$ cat config.mk
export PLATFORM = ihp-sg13g2
export DESIGN_NAME = id_ex_stage_flat
export DESIGN_NICKNAME = d
export VERILOG_FILES = /design/src/rtl/id_ex_stage_if.sv /design/src/rtl/id_ex_stage.sv /design/src/flat_wrapper.sv
export SDC_FILE = /design/constraint.sdc
export NUM_CORES = 1
export LEC_CHECK = 0
export ABC_AREA = 1
export BUFFER_PORTS_ARGS = -buffer_cell sg13g2_buf_2
export CAP_MARGIN = 20
export CORE_MARGIN = 30
export CORE_UTILIZATION = 50
export CTS_CLUSTER_SIZE = 7
export DETAILED_ROUTE_END_ITERATION = 8
export GPL_ROUTABILITY_DRIVEN = 0
export PLACE_DENSITY = 0.8
export SLEW_MARGIN = 30
export SYNTH_ARGS = -nofsm -noshare
export SYNTH_HDL_FRONTEND = slang
export SYNTH_SLANG_ARGS = --single-unit
$ cat constraint.sdc
create_clock -name clock -period 1.5 [get_ports clock]
set_input_delay 0.3 -clock clock [delete_from_list [all_inputs] [get_ports clock]]
set_output_delay 0.3 -clock clock [all_outputs]
set_load 0.05 [all_outputs]
$ cat src/rtl/id_ex_stage_if.sv
// Bundle between decode, the hazard/forwarding sources and the ID/EX stage.
// The master side drives decode fields and forwarding sources. The slave side returns the EX operands.
interface id_ex_stage_if #(
  parameter int DATA_WIDTH     = 32,
  parameter int REG_ADDR_WIDTH = 5
);
  logic                      stall;
  logic                      flush;
  logic [REG_ADDR_WIDTH-1:0] id_rs;
  logic [REG_ADDR_WIDTH-1:0] id_rt;
  logic [REG_ADDR_WIDTH-1:0] id_rd;
  logic [DATA_WIDTH-1:0]     id_rs_data;
  logic [DATA_WIDTH-1:0]     id_rt_data;
  logic [15:0]               id_imm16;
  logic                      id_zero_ext;
  logic                      id_alu_src;
  logic [3:0]                id_alu_control;
  logic                      id_reg_write;
  logic                      id_mem_read;
  logic                      id_mem_write;
  logic                      id_mem_to_reg;
  logic                      id_branch;
  logic                      id_branch_ne;
  logic                      exmem_reg_write;
  logic [REG_ADDR_WIDTH-1:0] exmem_rd;
  logic [DATA_WIDTH-1:0]     exmem_result;
  logic                      memwb_reg_write;
  logic [REG_ADDR_WIDTH-1:0] memwb_rd;
  logic [DATA_WIDTH-1:0]     memwb_result;
  logic [DATA_WIDTH-1:0]     dado_1;
  logic [DATA_WIDTH-1:0]     dado_2;
  logic [3:0]                ALUControl;
  logic [DATA_WIDTH-1:0]     store_data;
  logic [REG_ADDR_WIDTH-1:0] ex_rs;
  logic [REG_ADDR_WIDTH-1:0] ex_rt;
  logic [REG_ADDR_WIDTH-1:0] ex_rd;
  logic                      ex_reg_write;
  logic                      ex_mem_read;
  logic                      ex_mem_write;
  logic                      ex_mem_to_reg;
  logic                      ex_branch;
  logic                      ex_branch_ne;
  logic                      ex_valid;

  modport master (
    output stall, flush, id_rs, id_rt, id_rd, id_rs_data, id_rt_data, id_imm16,
           id_zero_ext, id_alu_src, id_alu_control, id_reg_write, id_mem_read,
           id_mem_write, id_mem_to_reg, id_branch, id_branch_ne,
           exmem_reg_write, exmem_rd, exmem_result,
           memwb_reg_write, memwb_rd, memwb_result,
    input  dado_1, dado_2, ALUControl, store_data, ex_rs, ex_rt, ex_rd,
           ex_reg_write, ex_mem_read, ex_mem_write, ex_mem_to_reg,
           ex_branch, ex_branch_ne, ex_valid
  );

  modport slave (
    input  stall, flush, id_rs, id_rt, id_rd, id_rs_data, id_rt_data, id_imm16,
           id_zero_ext, id_alu_src, id_alu_control, id_reg_write, id_mem_read,
           id_mem_write, id_mem_to_reg, id_branch, id_branch_ne,
           exmem_reg_write, exmem_rd, exmem_result,
           memwb_reg_write, memwb_rd, memwb_result,
    output dado_1, dado_2, ALUControl, store_data, ex_rs, ex_rt, ex_rd,
           ex_reg_write, ex_mem_read, ex_mem_write, ex_mem_to_reg,
           ex_branch, ex_branch_ne, ex_valid
  );
endinterface

$ cat src/rtl/id_ex_stage.sv
// ID/EX pipeline register with immediate extension, write-through capture and
// EX/MEM / MEM/WB operand forwarding feeding the ALU.
module id_ex_stage #(
  parameter int DATA_WIDTH     = 32,
  parameter int REG_ADDR_WIDTH = 5
) (
  input logic         clock,
  input logic         reset,
  id_ex_stage_if.slave bus
);
  logic [REG_ADDR_WIDTH-1:0] rs_reg, rt_reg, rd_reg;
  logic [DATA_WIDTH-1:0]     rs_data_reg, rt_data_reg, imm_ext_reg;
  logic                      alu_src_reg, valid_reg;
  logic [3:0]                alu_control_reg;
  logic                      reg_write_reg, mem_read_reg, mem_write_reg;
  logic                      mem_to_reg_reg, branch_reg, branch_ne_reg;
  logic [DATA_WIDTH-1:0]     imm_ext_next;

  // Index 0 is the rs operand, index 1 is the rt operand.
  logic [REG_ADDR_WIDTH-1:0] id_src   [2];
  logic [REG_ADDR_WIDTH-1:0] ex_src   [2];
  logic [DATA_WIDTH-1:0]     id_data  [2];
  logic [DATA_WIDTH-1:0]     ex_data  [2];
  logic [DATA_WIDTH-1:0]     data_next[2];
  logic [DATA_WIDTH-1:0]     fwd      [2];

  assign id_src[0]  = bus.id_rs;
  assign id_src[1]  = bus.id_rt;
  assign id_data[0] = bus.id_rs_data;
  assign id_data[1] = bus.id_rt_data;
  assign ex_src[0]  = rs_reg;
  assign ex_src[1]  = rt_reg;
  assign ex_data[0] = rs_data_reg;
  assign ex_data[1] = rt_data_reg;

  genvar gi;
  generate
    for (gi = 0; gi < 2; gi++) begin : g_operand
      // A register written back this very cycle is not yet visible in the register file read.
      assign data_next[gi] = (bus.memwb_reg_write && (bus.memwb_rd != '0) &&
                              (bus.memwb_rd == id_src[gi])) ? bus.memwb_result : id_data[gi];

      assign fwd[gi] = (bus.exmem_reg_write && (bus.exmem_rd != '0) &&
                        (bus.exmem_rd == ex_src[gi])) ? bus.exmem_result :
                       (bus.memwb_reg_write && (bus.memwb_rd != '0) &&
                        (bus.memwb_rd == ex_src[gi])) ? bus.memwb_result :
                       ex_data[gi];
    end
  endgenerate

  assign imm_ext_next = bus.id_zero_ext ? {{(DATA_WIDTH-16){1'b0}}, bus.id_imm16}
                                        : {{(DATA_WIDTH-16){bus.id_imm16[15]}}, bus.id_imm16};

  always_ff @(posedge clock) begin
    if (reset || bus.flush) begin
      rs_reg          <= '0;
      rt_reg          <= '0;
      rd_reg          <= '0;
      rs_data_reg     <= '0;
      rt_data_reg     <= '0;
      imm_ext_reg     <= '0;
      alu_src_reg     <= 1'b0;
      alu_control_reg <= 4'b0000;
      reg_write_reg   <= 1'b0;
      mem_read_reg    <= 1'b0;
      mem_write_reg   <= 1'b0;
      mem_to_reg_reg  <= 1'b0;
      branch_reg      <= 1'b0;
      branch_ne_reg   <= 1'b0;
      valid_reg       <= 1'b0;
    end else if (!bus.stall) begin
      rs_reg          <= bus.id_rs;
      rt_reg          <= bus.id_rt;
      rd_reg          <= bus.id_rd;
      rs_data_reg     <= data_next[0];
      rt_data_reg     <= data_next[1];
      imm_ext_reg     <= imm_ext_next;
      alu_src_reg     <= bus.id_alu_src;
      alu_control_reg <= bus.id_alu_control;
      reg_write_reg   <= bus.id_reg_write;
      mem_read_reg    <= bus.id_mem_read;
      mem_write_reg   <= bus.id_mem_write;
      mem_to_reg_reg  <= bus.id_mem_to_reg;
      branch_reg      <= bus.id_branch;
      branch_ne_reg   <= bus.id_branch_ne;
      valid_reg       <= 1'b1;
    end
  end

  // The store value is always the forwarded rt, even when the ALU takes the immediate.
  assign bus.dado_1        = fwd[0];
  assign bus.dado_2        = alu_src_reg ? imm_ext_reg : fwd[1];
  assign bus.store_data    = fwd[1];
  assign bus.ALUControl    = alu_control_reg;
  assign bus.ex_rs         = rs_reg;
  assign bus.ex_rt         = rt_reg;
  assign bus.ex_rd         = rd_reg;
  assign bus.ex_reg_write  = reg_write_reg;
  assign bus.ex_mem_read   = mem_read_reg;
  assign bus.ex_mem_write  = mem_write_reg;
  assign bus.ex_mem_to_reg = mem_to_reg_reg;
  assign bus.ex_branch     = branch_reg;
  assign bus.ex_branch_ne  = branch_ne_reg;
  assign bus.ex_valid      = valid_reg;
endmodule

$ cat src/flat_wrapper.sv
// flat-port wrapper written by rule: the top's interface ports become plain ports
module id_ex_stage_flat 
#(
  parameter int DATA_WIDTH     = 32,
  parameter int REG_ADDR_WIDTH = 5
)
  (clock, reset, bus_stall, bus_flush, bus_id_rs, bus_id_rt, bus_id_rd, bus_id_rs_data, bus_id_rt_data, bus_id_imm16, bus_id_zero_ext, bus_id_alu_src, bus_id_alu_control, bus_id_reg_write, bus_id_mem_read, bus_id_mem_write, bus_id_mem_to_reg, bus_id_branch, bus_id_branch_ne, bus_exmem_reg_write, bus_exmem_rd, bus_exmem_result, bus_memwb_reg_write, bus_memwb_rd, bus_memwb_result, bus_dado_1, bus_dado_2, bus_ALUControl, bus_store_data, bus_ex_rs, bus_ex_rt, bus_ex_rd, bus_ex_reg_write, bus_ex_mem_read, bus_ex_mem_write, bus_ex_mem_to_reg, bus_ex_branch, bus_ex_branch_ne, bus_ex_valid);
  id_ex_stage_if #(.DATA_WIDTH(DATA_WIDTH), .REG_ADDR_WIDTH(REG_ADDR_WIDTH)) bus_i ();
  input logic clock;
  input logic reset;
  input wire logic [$bits(bus_i.stall)-1:0] bus_stall;
  input wire logic [$bits(bus_i.flush)-1:0] bus_flush;
  input wire logic [$bits(bus_i.id_rs)-1:0] bus_id_rs;
  input wire logic [$bits(bus_i.id_rt)-1:0] bus_id_rt;
  input wire logic [$bits(bus_i.id_rd)-1:0] bus_id_rd;
  input wire logic [$bits(bus_i.id_rs_data)-1:0] bus_id_rs_data;
  input wire logic [$bits(bus_i.id_rt_data)-1:0] bus_id_rt_data;
  input wire logic [$bits(bus_i.id_imm16)-1:0] bus_id_imm16;
  input wire logic [$bits(bus_i.id_zero_ext)-1:0] bus_id_zero_ext;
  input wire logic [$bits(bus_i.id_alu_src)-1:0] bus_id_alu_src;
  input wire logic [$bits(bus_i.id_alu_control)-1:0] bus_id_alu_control;
  input wire logic [$bits(bus_i.id_reg_write)-1:0] bus_id_reg_write;
  input wire logic [$bits(bus_i.id_mem_read)-1:0] bus_id_mem_read;
  input wire logic [$bits(bus_i.id_mem_write)-1:0] bus_id_mem_write;
  input wire logic [$bits(bus_i.id_mem_to_reg)-1:0] bus_id_mem_to_reg;
  input wire logic [$bits(bus_i.id_branch)-1:0] bus_id_branch;
  input wire logic [$bits(bus_i.id_branch_ne)-1:0] bus_id_branch_ne;
  input wire logic [$bits(bus_i.exmem_reg_write)-1:0] bus_exmem_reg_write;
  input wire logic [$bits(bus_i.exmem_rd)-1:0] bus_exmem_rd;
  input wire logic [$bits(bus_i.exmem_result)-1:0] bus_exmem_result;
  input wire logic [$bits(bus_i.memwb_reg_write)-1:0] bus_memwb_reg_write;
  input wire logic [$bits(bus_i.memwb_rd)-1:0] bus_memwb_rd;
  input wire logic [$bits(bus_i.memwb_result)-1:0] bus_memwb_result;
  output wire logic [$bits(bus_i.dado_1)-1:0] bus_dado_1;
  output wire logic [$bits(bus_i.dado_2)-1:0] bus_dado_2;
  output wire logic [$bits(bus_i.ALUControl)-1:0] bus_ALUControl;
  output wire logic [$bits(bus_i.store_data)-1:0] bus_store_data;
  output wire logic [$bits(bus_i.ex_rs)-1:0] bus_ex_rs;
  output wire logic [$bits(bus_i.ex_rt)-1:0] bus_ex_rt;
  output wire logic [$bits(bus_i.ex_rd)-1:0] bus_ex_rd;
  output wire logic [$bits(bus_i.ex_reg_write)-1:0] bus_ex_reg_write;
  output wire logic [$bits(bus_i.ex_mem_read)-1:0] bus_ex_mem_read;
  output wire logic [$bits(bus_i.ex_mem_write)-1:0] bus_ex_mem_write;
  output wire logic [$bits(bus_i.ex_mem_to_reg)-1:0] bus_ex_mem_to_reg;
  output wire logic [$bits(bus_i.ex_branch)-1:0] bus_ex_branch;
  output wire logic [$bits(bus_i.ex_branch_ne)-1:0] bus_ex_branch_ne;
  output wire logic [$bits(bus_i.ex_valid)-1:0] bus_ex_valid;
  assign bus_i.stall = bus_stall;
  assign bus_i.flush = bus_flush;
  assign bus_i.id_rs = bus_id_rs;
  assign bus_i.id_rt = bus_id_rt;
  assign bus_i.id_rd = bus_id_rd;
  assign bus_i.id_rs_data = bus_id_rs_data;
  assign bus_i.id_rt_data = bus_id_rt_data;
  assign bus_i.id_imm16 = bus_id_imm16;
  assign bus_i.id_zero_ext = bus_id_zero_ext;
  assign bus_i.id_alu_src = bus_id_alu_src;
  assign bus_i.id_alu_control = bus_id_alu_control;
  assign bus_i.id_reg_write = bus_id_reg_write;
  assign bus_i.id_mem_read = bus_id_mem_read;
  assign bus_i.id_mem_write = bus_id_mem_write;
  assign bus_i.id_mem_to_reg = bus_id_mem_to_reg;
  assign bus_i.id_branch = bus_id_branch;
  assign bus_i.id_branch_ne = bus_id_branch_ne;
  assign bus_i.exmem_reg_write = bus_exmem_reg_write;
  assign bus_i.exmem_rd = bus_exmem_rd;
  assign bus_i.exmem_result = bus_exmem_result;
  assign bus_i.memwb_reg_write = bus_memwb_reg_write;
  assign bus_i.memwb_rd = bus_memwb_rd;
  assign bus_i.memwb_result = bus_memwb_result;
  assign bus_dado_1 = bus_i.dado_1;
  assign bus_dado_2 = bus_i.dado_2;
  assign bus_ALUControl = bus_i.ALUControl;
  assign bus_store_data = bus_i.store_data;
  assign bus_ex_rs = bus_i.ex_rs;
  assign bus_ex_rt = bus_i.ex_rt;
  assign bus_ex_rd = bus_i.ex_rd;
  assign bus_ex_reg_write = bus_i.ex_reg_write;
  assign bus_ex_mem_read = bus_i.ex_mem_read;
  assign bus_ex_mem_write = bus_i.ex_mem_write;
  assign bus_ex_mem_to_reg = bus_i.ex_mem_to_reg;
  assign bus_ex_branch = bus_i.ex_branch;
  assign bus_ex_branch_ne = bus_i.ex_branch_ne;
  assign bus_ex_valid = bus_i.ex_valid;
  id_ex_stage #(.DATA_WIDTH(DATA_WIDTH), .REG_ADDR_WIDTH(REG_ADDR_WIDTH)) u_core (.clock(clock), .reset(reset), .bus(bus_i));
endmodule
==> results of run 1 <==
==> power by group through the flow <==
stage               Sequential, uW  Combinational [uW]  Clock [uW]
finish                        4090                1680        2560
floorplan                     4160                 750           0
global placement              4120                1300           0
CTS                           4090                1560        2580
detailed placement            4130                1320           0
global route                  4100                1770        2690
==> path summary, 6_finish.rpt <==
check                                       from                             endpoint  depth (start not counted)
max             u_core.bus.ex_rt[3]$_SDFFE_PP0N_                       bus_dado_2[29]                         12
min                                 bus_id_rd[1]     u_core.bus.ex_rd[1]$_SDFFE_PP0N_                          3
max reg2reg      u_core.alu_src_reg$_SDFFE_PP0N_      u_core.alu_src_reg$_SDFFE_PP0N_                          3
min reg2reg  u_core.imm_ext_reg[30]$_SDFFE_PP0N_  u_core.imm_ext_reg[30]$_SDFFE_PP0N_                          2
==> cell type report <==
cell class / instances / share of cell area
clock buffers: 28 / 0.0379
clock inverters: 4 / 0.000995
inverters: 112 / 0.0282
multi-input cells: 772 / 0.328
flip-flops and latches: 108 / 0.242
tie cells: 108 / 0.0358
repair buffers: 508 / 0.327
==> repair_timing <==
action / in CTS / in global routing
setup buffers: 8 / 13
endpoints found under the hold margin: 0 / 0
pin swaps: 18 / 63
setup endpoints to repair: 96 / 96
cloned: 0 / 0
gates resized for setup: 195 / 105
==> worst max-delay path, stage by stage (launching register included) <==
cell and delay (ns):
dfrbpq_2 0.21, xnor2_1 0.10, nand2_1 0.10, nor3_2 0.13
nand2_2 0.08, buf_8 0.09, inv_2 0.05, buf_8 0.09
buf_1 0.09, nand2_1 0.08, nand3_1 0.08, nand2_2 0.08
buf_8 0.11
==> synth_stat cells (all sizes together) <==
master / n / share of area
nand3: 99 / 0.066
nand4: 1 / 0.00080
xor2: 9 / 0.0096
nand2: 155 / 0.091
a22oi: 32 / 0.025
buf: 92 / 0.067
and2: 33 / 0.022
nor3: 5 / 0.0033
xnor2: 21 / 0.022
nand3b: 1 / 0.00093
nor2: 135 / 0.072
tiehi: 1 / 0.00053
a21oi: 174 / 0.12
nor2b: 2 / 0.0016
o21ai: 105 / 0.070
dfrbpq: 108 / 0.39
inv: 112 / 0.045
==> per-stage QoR <==
step / worst slack (ns) / TNS (ns) / power [uW]
after global routing: -0.537 / -42.72 / 8570
after floorplan: -0.0764 / -3.59 / 4910
after global placement: -0.235 / -17.68 / 5420
after detailed placement: -0.305 / -23.07 / 5450
after CTS: -0.374 / -31.59 / 8230
final: -0.410 / -31.34 / 8330
==> placed cells by master (no fill, tap or decap), types with 2 or more instances in the layout <==
| master | netlist | layout |
|---|---|---|
| buf_4 | 6 | 18 |
| and2_2 | 0 | 31 |
| buf_8 | 9 | 134 |
| xnor2_1 | 21 | 21 |
| buf_2 | 27 | 241 |
| nor3_1 | 5 | 2 |
| buf_16 | 0 | 35 |
| dfrbpq_2 | 0 | 10 |
| nand2_1 | 124 | 84 |
| a22oi_1 | 32 | 32 |
| inv_1 | 110 | 114 |
| o21ai_1 | 105 | 105 |
| nor3_2 | 0 | 3 |
| tiehi | 1 | 108 |
| nand2_2 | 31 | 71 |
| nand3_1 | 99 | 99 |
| and2_1 | 33 | 2 |
| xor2_1 | 9 | 9 |
| dfrbpq_1 | 108 | 98 |
| nor2_2 | 0 | 38 |
| a21oi_1 | 174 | 174 |
| buf_1 | 50 | 108 |
| nor2_1 | 135 | 97 |
==> layer usage <==
metal / wire length [um] / track usage / up-vias
Metal1: - / - / 4629
Metal2: 24900 / 0.300 / 4517
Metal3: 21900 / 0.194 / 510
Metal4: 3400 / 0.00408 / 8
Metal5: 96 / 0 / -
==> logic make-up (layout without fill, tap and decap cells) <==
| group | Yosys count | count (layout) | share of synthesized area |
|---|---|---|---|
| compound gates | 311 | 311 | 0.211 |
| xor+xnor | 30 | 30 | 0.0319 |
| buf+inv | 204 | 652 | 0.111 |
| flops | 108 | 108 | 0.388 |
| other cells | 1 | 108 | 0.000532 |
| simple gates | 431 | 431 | 0.257 |
==> impl_metrics.csv, run 1 <==
group,metric,value,unit
timing,worstMarginPinSlew,0.262,ns
yosys,synth_seq_area_share,0.388,
place,portBuffers,308,
route,drc,0,
power_and_ir_drop,leakage,0.558,uW
clock_network,clockRootBuffer,"buf_8",
layout,drive_gt1_frac,0.356,
layout,antennaDiodeCount,0,
layout,num-nets-final,1814,
power_and_ir_drop,vdd_drop_max,6390,uV
timing,finalCritPeriodShare,1.27,
timing,layout_setup_ws,-0.410,ns
status,violations,"max-fanout violations, negative setup slack",
route,via_per_inst,5.89,
global_route,grt_pass1_vias,9091,
layout,seq_area,5310,um^2
place,place_area,18600,um^2
floorplanning,nWellTaps,0,
power_and_ir_drop,netSwitchingPower,1860,uW
floorplanning,start_util,0.510,
timing,hold_violations,0,
clock_network,hold_buffers,0,
route,wl,50.2,mm
floorplanning,die_area,50700,um^2
yosys,avgSynthCellArea,12.6,um^2
power_and_ir_drop,p_int,6470,uW
timing,min_period,1.91,ns
run,cap_violations,0,
layout,multi_input_area,7180,um^2
global_route,grt_antenna_before_repair,0,
place,hpwl,38.3,mm
floorplanning,dieWidth,225,um
yosys,syn_inst,1085,
clock_network,cts_sinks,108,
route,ant_nets,0,
timing,fanout_violations,1,
floorplanning,io_pins,309,
yosys,synth_seq_cells,108,
clock_network,cts_tree,"done",
power_and_ir_drop,p_clk_frac,0.307,
hold_path,min_path_type,"input pin to register",
layout,syn2layout_area_growth,60.5,%
power_and_ir_drop,combPwrFrac,0.201,
power_and_ir_drop,pwr-share-seq,0.492,
worst_setup_path,r2r_slack,0.80,ns
layout,utilization,0.818,
floorplanning,rows,43,
clock_network,clk_pin_slew,0.03,ns
yosys,synth_cell_types,23,
floorplanning,core-area,26800,um^2
global_route,grt_use_total,0.122,
timing,setup_viol,96,
worst_setup_path,crit_arrival,1.61,ns
timing,fmax,0.524,GHz
yosys,synth_area,13600,um^2
global_route,grt_pass1_wl,69.0,mm
layout,instances_no_fill,1640,
layout,fin_area,21900,um^2
timing,rsz0062_at_grt,"yes",
worst_setup_path,end_kind,"primary output",
worst_setup_path,critPathLaunchType,"register",
route,vias,9664,
route,avgRoutedWirePerCell,30.6,um
clock_network,clockBufferDepth,2,
clock_network,htreeDepth,4,
floorplanning,fp.dieH,225,um
timing,slew_violations,0,
global_route,grt_max_degree,17,
global_route,gr-total-overflow,0,
timing,skew,0,ns
route,drt_pre_antenna_iters,5,
timing,hold_ws,0.164,ns
layout,n_fill_cell,998,
timing,relSlewSlack,0.896,
worst_setup_path,criticalPathCategory,"register to primary output",
clock_network,clkLatencyLatePin,0.30,ns
clock_network,cts_made_buffers,17,
status,outcome,"finished, violations left",
worst_setup_path,worstPathRequired,1.20,ns
place,dp.cells,1587,
power_and_ir_drop,power.density,380,nW/um^2
worst_setup_path,worstPathMaxFanout,8,
route,drtIter0Drc,775,
power_and_ir_drop,p_sw_frac,0.223,
yosys,yosys_warnings,1,
Note: power is estimated with default switching activity, not from simulation.
==> run 2, diff against run 1 <==
--- a/config.mk
+++ b/config.mk
@@ -14,6 +14,7 @@
 export DETAILED_ROUTE_END_ITERATION = 8
 export GPL_ROUTABILITY_DRIVEN = 0
 export PLACE_DENSITY = 0.8
+export RECOVER_POWER = 100
 export SLEW_MARGIN = 30
 export SYNTH_ARGS = -nofsm -noshare
 export SYNTH_HDL_FRONTEND = slang
==> impl_metrics.csv, run 2 (synthesized netlist as in run 1, its figures left out) <==
group,metric,value,unit
status,outcome,"finished, violations left",
status,violations,"max-fanout violations, negative setup slack",
floorplanning,rows,43,
timing,setup_viol,96,
clock_network,clockBufferDepth,2,
clock_network,hold_buffers,0,
clock_network,cts_made_buffers,17,
clock_network,clk_pin_slew,0.03,ns
floorplanning,dieWidth,225,um
timing,hold_ws,0.163,ns
timing,layout_setup_ws,-0.428,ns
layout,antennaDiodeCount,0,
global_route,grt_max_degree,17,
place,portBuffers,308,
route,wl,50.3,mm
worst_setup_path,worstPathMaxFanout,8,
global_route,grt_pass1_wl,69.0,mm
layout,num-nets-final,1814,
layout,final_cell_mix,"207 x buf_2, 174 x a21oi_1, 152 x buf_1",
floorplanning,nWellTaps,0,
floorplanning,die_area,50700,um^2
worst_setup_path,cp_slowest_cell,"dfrbpq_2",
route,drt-metal2-wl,25.0,mm
route,avgRoutedWirePerCell,30.7,um
worst_setup_path,criticalPathCategory,"register to primary output",
route,metal4WireLength,3.28,mm
worst_setup_path,critical_path.cell_chain,"xnor2_1, nand3_1, nor2b_2, nand2_2, buf_8, buf_16, nand2_2, nand3_1, nand3_1, nand2_2, buf_8",
route,drtIter0Drc,764,
clock_network,htreeDepth,4,
timing,fanout_violations,1,
worst_setup_path,end_kind,"primary output",
place,dp.cells,1587,
clock_network,clkLatencyLatePin,0.30,ns
worst_setup_path,crit_arrival,1.63,ns
hold_path,hp-start,"bus_id_rd[1]",
clock_network,clockRootBuffer,"buf_8",
power_and_ir_drop,finalPower,8310,uW
layout,n_fill_cell,1030,
clock_network,cts_sinks,108,
layout,syn2layout_area_growth,59.3,%
layout,mostFrequentLayoutCell,"buf_2",
timing,min_period,1.93,ns
timing,hold_violations,0,
timing,rsz0062_at_grt,"yes",
floorplanning,start_util,0.510,
power_and_ir_drop,power.density,382,nW/um^2
global_route,grt_pass1_vias,9091,
power_and_ir_drop,leakage,0.560,uW
run,cap_violations,0,
timing,finalCritPeriodShare,1.29,
worst_setup_path,worstPathRequired,1.20,ns
layout,instances_no_fill,1640,
worst_setup_path,cp_top_family,"simple AND/OR/NAND/NOR gates",
floorplanning,core-area,26800,um^2
route,drc,0,
timing,slew_violations,0,
timing,fmax,0.519,GHz
floorplanning,fp.dieH,225,um
route,ant_nets,0,
global_route,gr-total-overflow,0,
worst_setup_path,critPathLaunchType,"register",
hold_path,min_path_type,"input pin to register",
route,drt_pre_antenna_iters,5,
place,hpwl,38.3,mm
clock_network,cts_tree,"done",
global_route,grt_antenna_before_repair,0,
timing,skew,0,ns
timing,worstMarginPinSlew,0.255,ns
route,via_per_inst,5.87,
timing,relSlewSlack,0.898,
worst_setup_path,r2r_start,"u_core.alu_src_reg$_SDFFE_PP0N_",
worst_setup_path,worst_path_largest_cell_delay,0.20,ns
route,vias,9623,
global_route,grt_use_total,0.122,
worst_setup_path,cp_num_buf_inv,3,
power_and_ir_drop,vdd_drop_max,6510,uV
route,wl_metal3,22.0,mm
floorplanning,io_pins,309,
worst_setup_path,startpoint,"u_core.bus.ex_rt[4]$_SDFFE_PP0N_",
layout,drive_gt1_frac,0.329,
[run 2: cell type report]
class                      instances  area (um^2)  share of cell area
multi-input combinational        772         7180               0.330
timing repair buffer             508         6990               0.322
sequential                       108         5310               0.244
clock buffer                      28          829              0.0382
tie                              108          784              0.0361
inverter                         112          617              0.0284
clock inverter                     4         21.8             0.00100
[run 2: repair_timing]
action | in CTS | in global routing
pin swaps | 18 | 63
setup endpoints to repair | 96 | 96
setup buffers | 8 | 13
gates resized for setup | 195 | 105
gates cloned | 0 | 0
[run 2: worst paths after layout]
path	to	slack, ns	cells after the start
worst min register to register	u_core.imm_ext_reg[30]$_SDFFE_PP0N_	0.31	2
worst min-delay path	u_core.bus.ex_rd[1]$_SDFFE_PP0N_	0.16	3
worst max-delay path	bus_dado_2[29]	-0.43	11
worst max register to register	u_core.alu_src_reg$_SDFFE_PP0N_	0.79	3
[run 2: worst reg2reg max path, stage delays in order (launching register included)]
cell and delay [ns]:
dfrbpq_1 0.19, inv_1 0.18, buf_8 0.15, a21oi_1 0.06
[run 2: metrics by stage]
stage                     worst slack (ns)  area (um^2)  setup TNS, ns  utilization
after floorplan                    -0.0764        14700          -3.59            -
after CTS                           -0.374        21000         -31.59        0.783
after detailed placement            -0.305        18600         -23.07        0.696
final                               -0.428        21700         -31.57        0.812
after global placement              -0.235        18600         -17.68        0.696
after global routing                -0.537        21700         -43.18        0.812
[run 2: routing by layer]
layer	vias up	share of wire	track usage
Metal3	472	0.44	0.194
Metal2	4513	0.50	0.300
Metal5	-	0.0011	0
Metal4	6	0.065	0.00408
Metal1	4632	-	-
[run 2: power by group]
part / total [uW] / switching [uW] / internal (uW)
Clock: 2550 / 865 / 1690
Combinational: 1660 / 932 / 726
Sequential: 4090 / 53.2 / 4040
==> run 3, diff against run 2 <==
--- a/config.mk
+++ b/config.mk
@@ -19,3 +19,4 @@
 export SYNTH_ARGS = -nofsm -noshare
 export SYNTH_HDL_FRONTEND = slang
 export SYNTH_SLANG_ARGS = --single-unit
+export TNS_END_PERCENT = 5
==> impl_metrics.csv, run 3 (synthesized netlist as in run 1, its figures left out) <==
group,metric,value,unit
clock_network,clockBufferDepth,2,
worst_setup_path,worstPathRequired,1.20,ns
worst_setup_path,cp_slowest_cell,"dfrbpq_2",
global_route,gr-total-overflow,0,
timing,hold_violations,0,
worst_setup_path,cp.depth,11,
worst_setup_path,critPathLaunchType,"register",
run,cap_violations,0,
floorplanning,io_pins,309,
clock_network,hold_buffers,0,
timing,fanout_violations,1,
timing,rsz0062_at_grt,"yes",
place,portBuffers,308,
layout,n_fill_cell,1155,
layout,mostFrequentLayoutCell,"buf_2",
worst_setup_path,crit_arrival,1.62,ns
layout,syn2layout_area_growth,51.3,%
place,dp.cells,1605,
hold_path,min_path_type,"input pin to register",
hold_path,min_path_cells,3,
floorplanning,nWellTaps,0,
timing,skew,0,ns
timing,setup_viol,102,
worst_setup_path,worstPathMaxFanout,8,
global_route,grt_pass1_wl,68.8,mm
layout,instances_no_fill,1640,
global_route,grt_antenna_before_repair,0,
layout,multi_input_area,6960,um^2
timing,layout_setup_ws,-0.424,ns
route,drt_pre_antenna_iters,9,
global_route,grt_pass1_vias,9124,
layout,drive_gt1_frac,0.286,
worst_setup_path,end_kind,"primary output",
timing,relSlewSlack,0.897,
floorplanning,core-area,26800,um^2
clock_network,cts_sinks,108,
timing,min_period,1.92,ns
floorplanning,die_area,50700,um^2
worst_setup_path,rr_worst_depth,3,
floorplanning,start_util,0.510,
clock_network,cts_tree,"done",
layout,final_cell_mix,"214 x buf_2, 174 x a21oi_1, 150 x buf_1",
timing,finalCritPeriodShare,1.28,
power_and_ir_drop,vdd_drop_max,11400,uV
place,hpwl,38.6,mm
route,avgRoutedWirePerCell,29.2,um
worst_setup_path,cp_top_family,"simple AND/OR/NAND/NOR gates",
clock_network,clockRootBuffer,"buf_8",
power_and_ir_drop,power.density,397,nW/um^2
worst_setup_path,criticalPathCategory,"register to primary output",
floorplanning,dieWidth,225,um
floorplanning,fp.dieH,225,um
layout,num-nets-final,1814,
route,vias,9390,
layout,seq_area,5310,um^2
worst_setup_path,cp_num_buf_inv,3,
worst_setup_path,critical_path.cell_chain,"xnor2_1, nand3_1, nor2b_2, nand2_2, buf_8, buf_16, nand2_2, nand3_1, nand3_1, nand2_2, buf_8",
route,wl,47.9,mm
floorplanning,rows,43,
layout,antennaDiodeCount,0,
status,outcome,"finished, violations left",
clock_network,htreeDepth,4,
timing,slew_violations,0,
status,violations,"max-fanout violations, negative setup slack",
global_route,grt_max_degree,17,
route,ant_nets,0,
clock_network,cts_made_buffers,17,
route,drtIter0Drc,642,
clock_network,clk_pin_slew,0.03,ns
worst_setup_path,worst_path_largest_cell_delay,0.20,ns
place,place_ws,-0.327,ns
timing,worstMarginPinSlew,0.259,ns
global_route,grt_use_total,0.120,
timing,fmax,0.520,GHz
clock_network,clkLatencyLatePin,0.30,ns
power_and_ir_drop,leakage,0.580,uW
route,via_per_inst,5.73,
route,drc,0,
-- run 3: cell types whose count changed in the layout (fill, tap and decap cells not counted), moves of 7 or more --
| cell | previous run | this run |
|---|---|---|
| and2_1 | 2 | 30 |
| nor2_1 | 97 | 135 |
| buf_16 | 35 | 20 |
| buf_8 | 131 | 88 |
| buf_2 | 207 | 214 |
| and2_2 | 31 | 3 |
| nor2_2 | 38 | 0 |
| buf_4 | 11 | 64 |
-- run 3: cell type report --
| type | instances | share of cell area |
|---|---|---|
| Timing Repair Buffer | 508 | 0.296 |
| Inverter | 112 | 0.0299 |
| Clock inverter | 4 | 0.00106 |
| Multi-Input combinational cell | 772 | 0.337 |
| Tie cell | 108 | 0.0380 |
| Sequential cell | 108 | 0.257 |
| Clock buffer | 28 | 0.0402 |
-- run 3: repair_timing --
| action | 4_1_cts | 5_1_grt |
|---|---|---|
| gates resized for setup | 158 | 17 |
| setup buffers | 3 | 0 |
| pin swaps | 20 | 15 |
| endpoints found under the setup margin | 96 | 101 |
-- run 3: worst paths after layout --
kind | slack, ns | endpoint | startpoint
max | -0.42 | bus_dado_2[17] | u_core.bus.ex_rt[0]$_SDFFE_PP0N_
min reg2reg | 0.29 | u_core.bus.ex_valid$_SDFFE_PP0N_ | u_core.bus.ex_valid$_SDFFE_PP0N_
max reg2reg | 0.84 | u_core.alu_src_reg$_SDFFE_PP0N_ | u_core.alu_src_reg$_SDFFE_PP0N_
min | 0.17 | u_core.bus.ex_rd[4]$_SDFFE_PP0N_ | bus_id_rd[4]
-- run 3: worst min-delay path, delay by kind of cell --
family | cells | cell delay [ns]
AO/OA/AOI/OAI | 1 | 0.05
buffers and inverters | 2 | 0.09
-- run 3: stage by stage --
| step | area (um^2) | setup TNS [ns] | power [uW] | utilization | hold slack, ns |
|---|---|---|---|---|---|
| 6_report | 20600 | -31.84 | 8190 | 0.771 | 0.166 |
| 5_1_grt | 20600 | -43.40 | 8420 | 0.771 | 0.136 |
| 4_1_cts | 20700 | -30.77 | 8190 | 0.773 | 0.144 |
| 3_5_place_dp | 18800 | -34.09 | 5450 | 0.701 | 0.288 |
| 3_3_place_gp | 18800 | -29.82 | 5420 | 0.701 | 0.280 |
| 2_1_floorplan | 14600 | -4.39 | 4900 | - | 0.280 |
-- run 3: metal layers --
layer	wire, um	vias to the layer above	part of all wire	track usage
Metal1	-	4628	-	-
Metal2	23500	4262	0.49	0.297
Metal3	21400	490	0.45	0.194
Metal4	2890	10	0.060	0.00119
Metal5	83	-	0.0017	0
-- run 3: report_power, final --
part	internal [uW]	switching, uW
sequential	4040	51.9
clock	1690	889
combinational	624	898
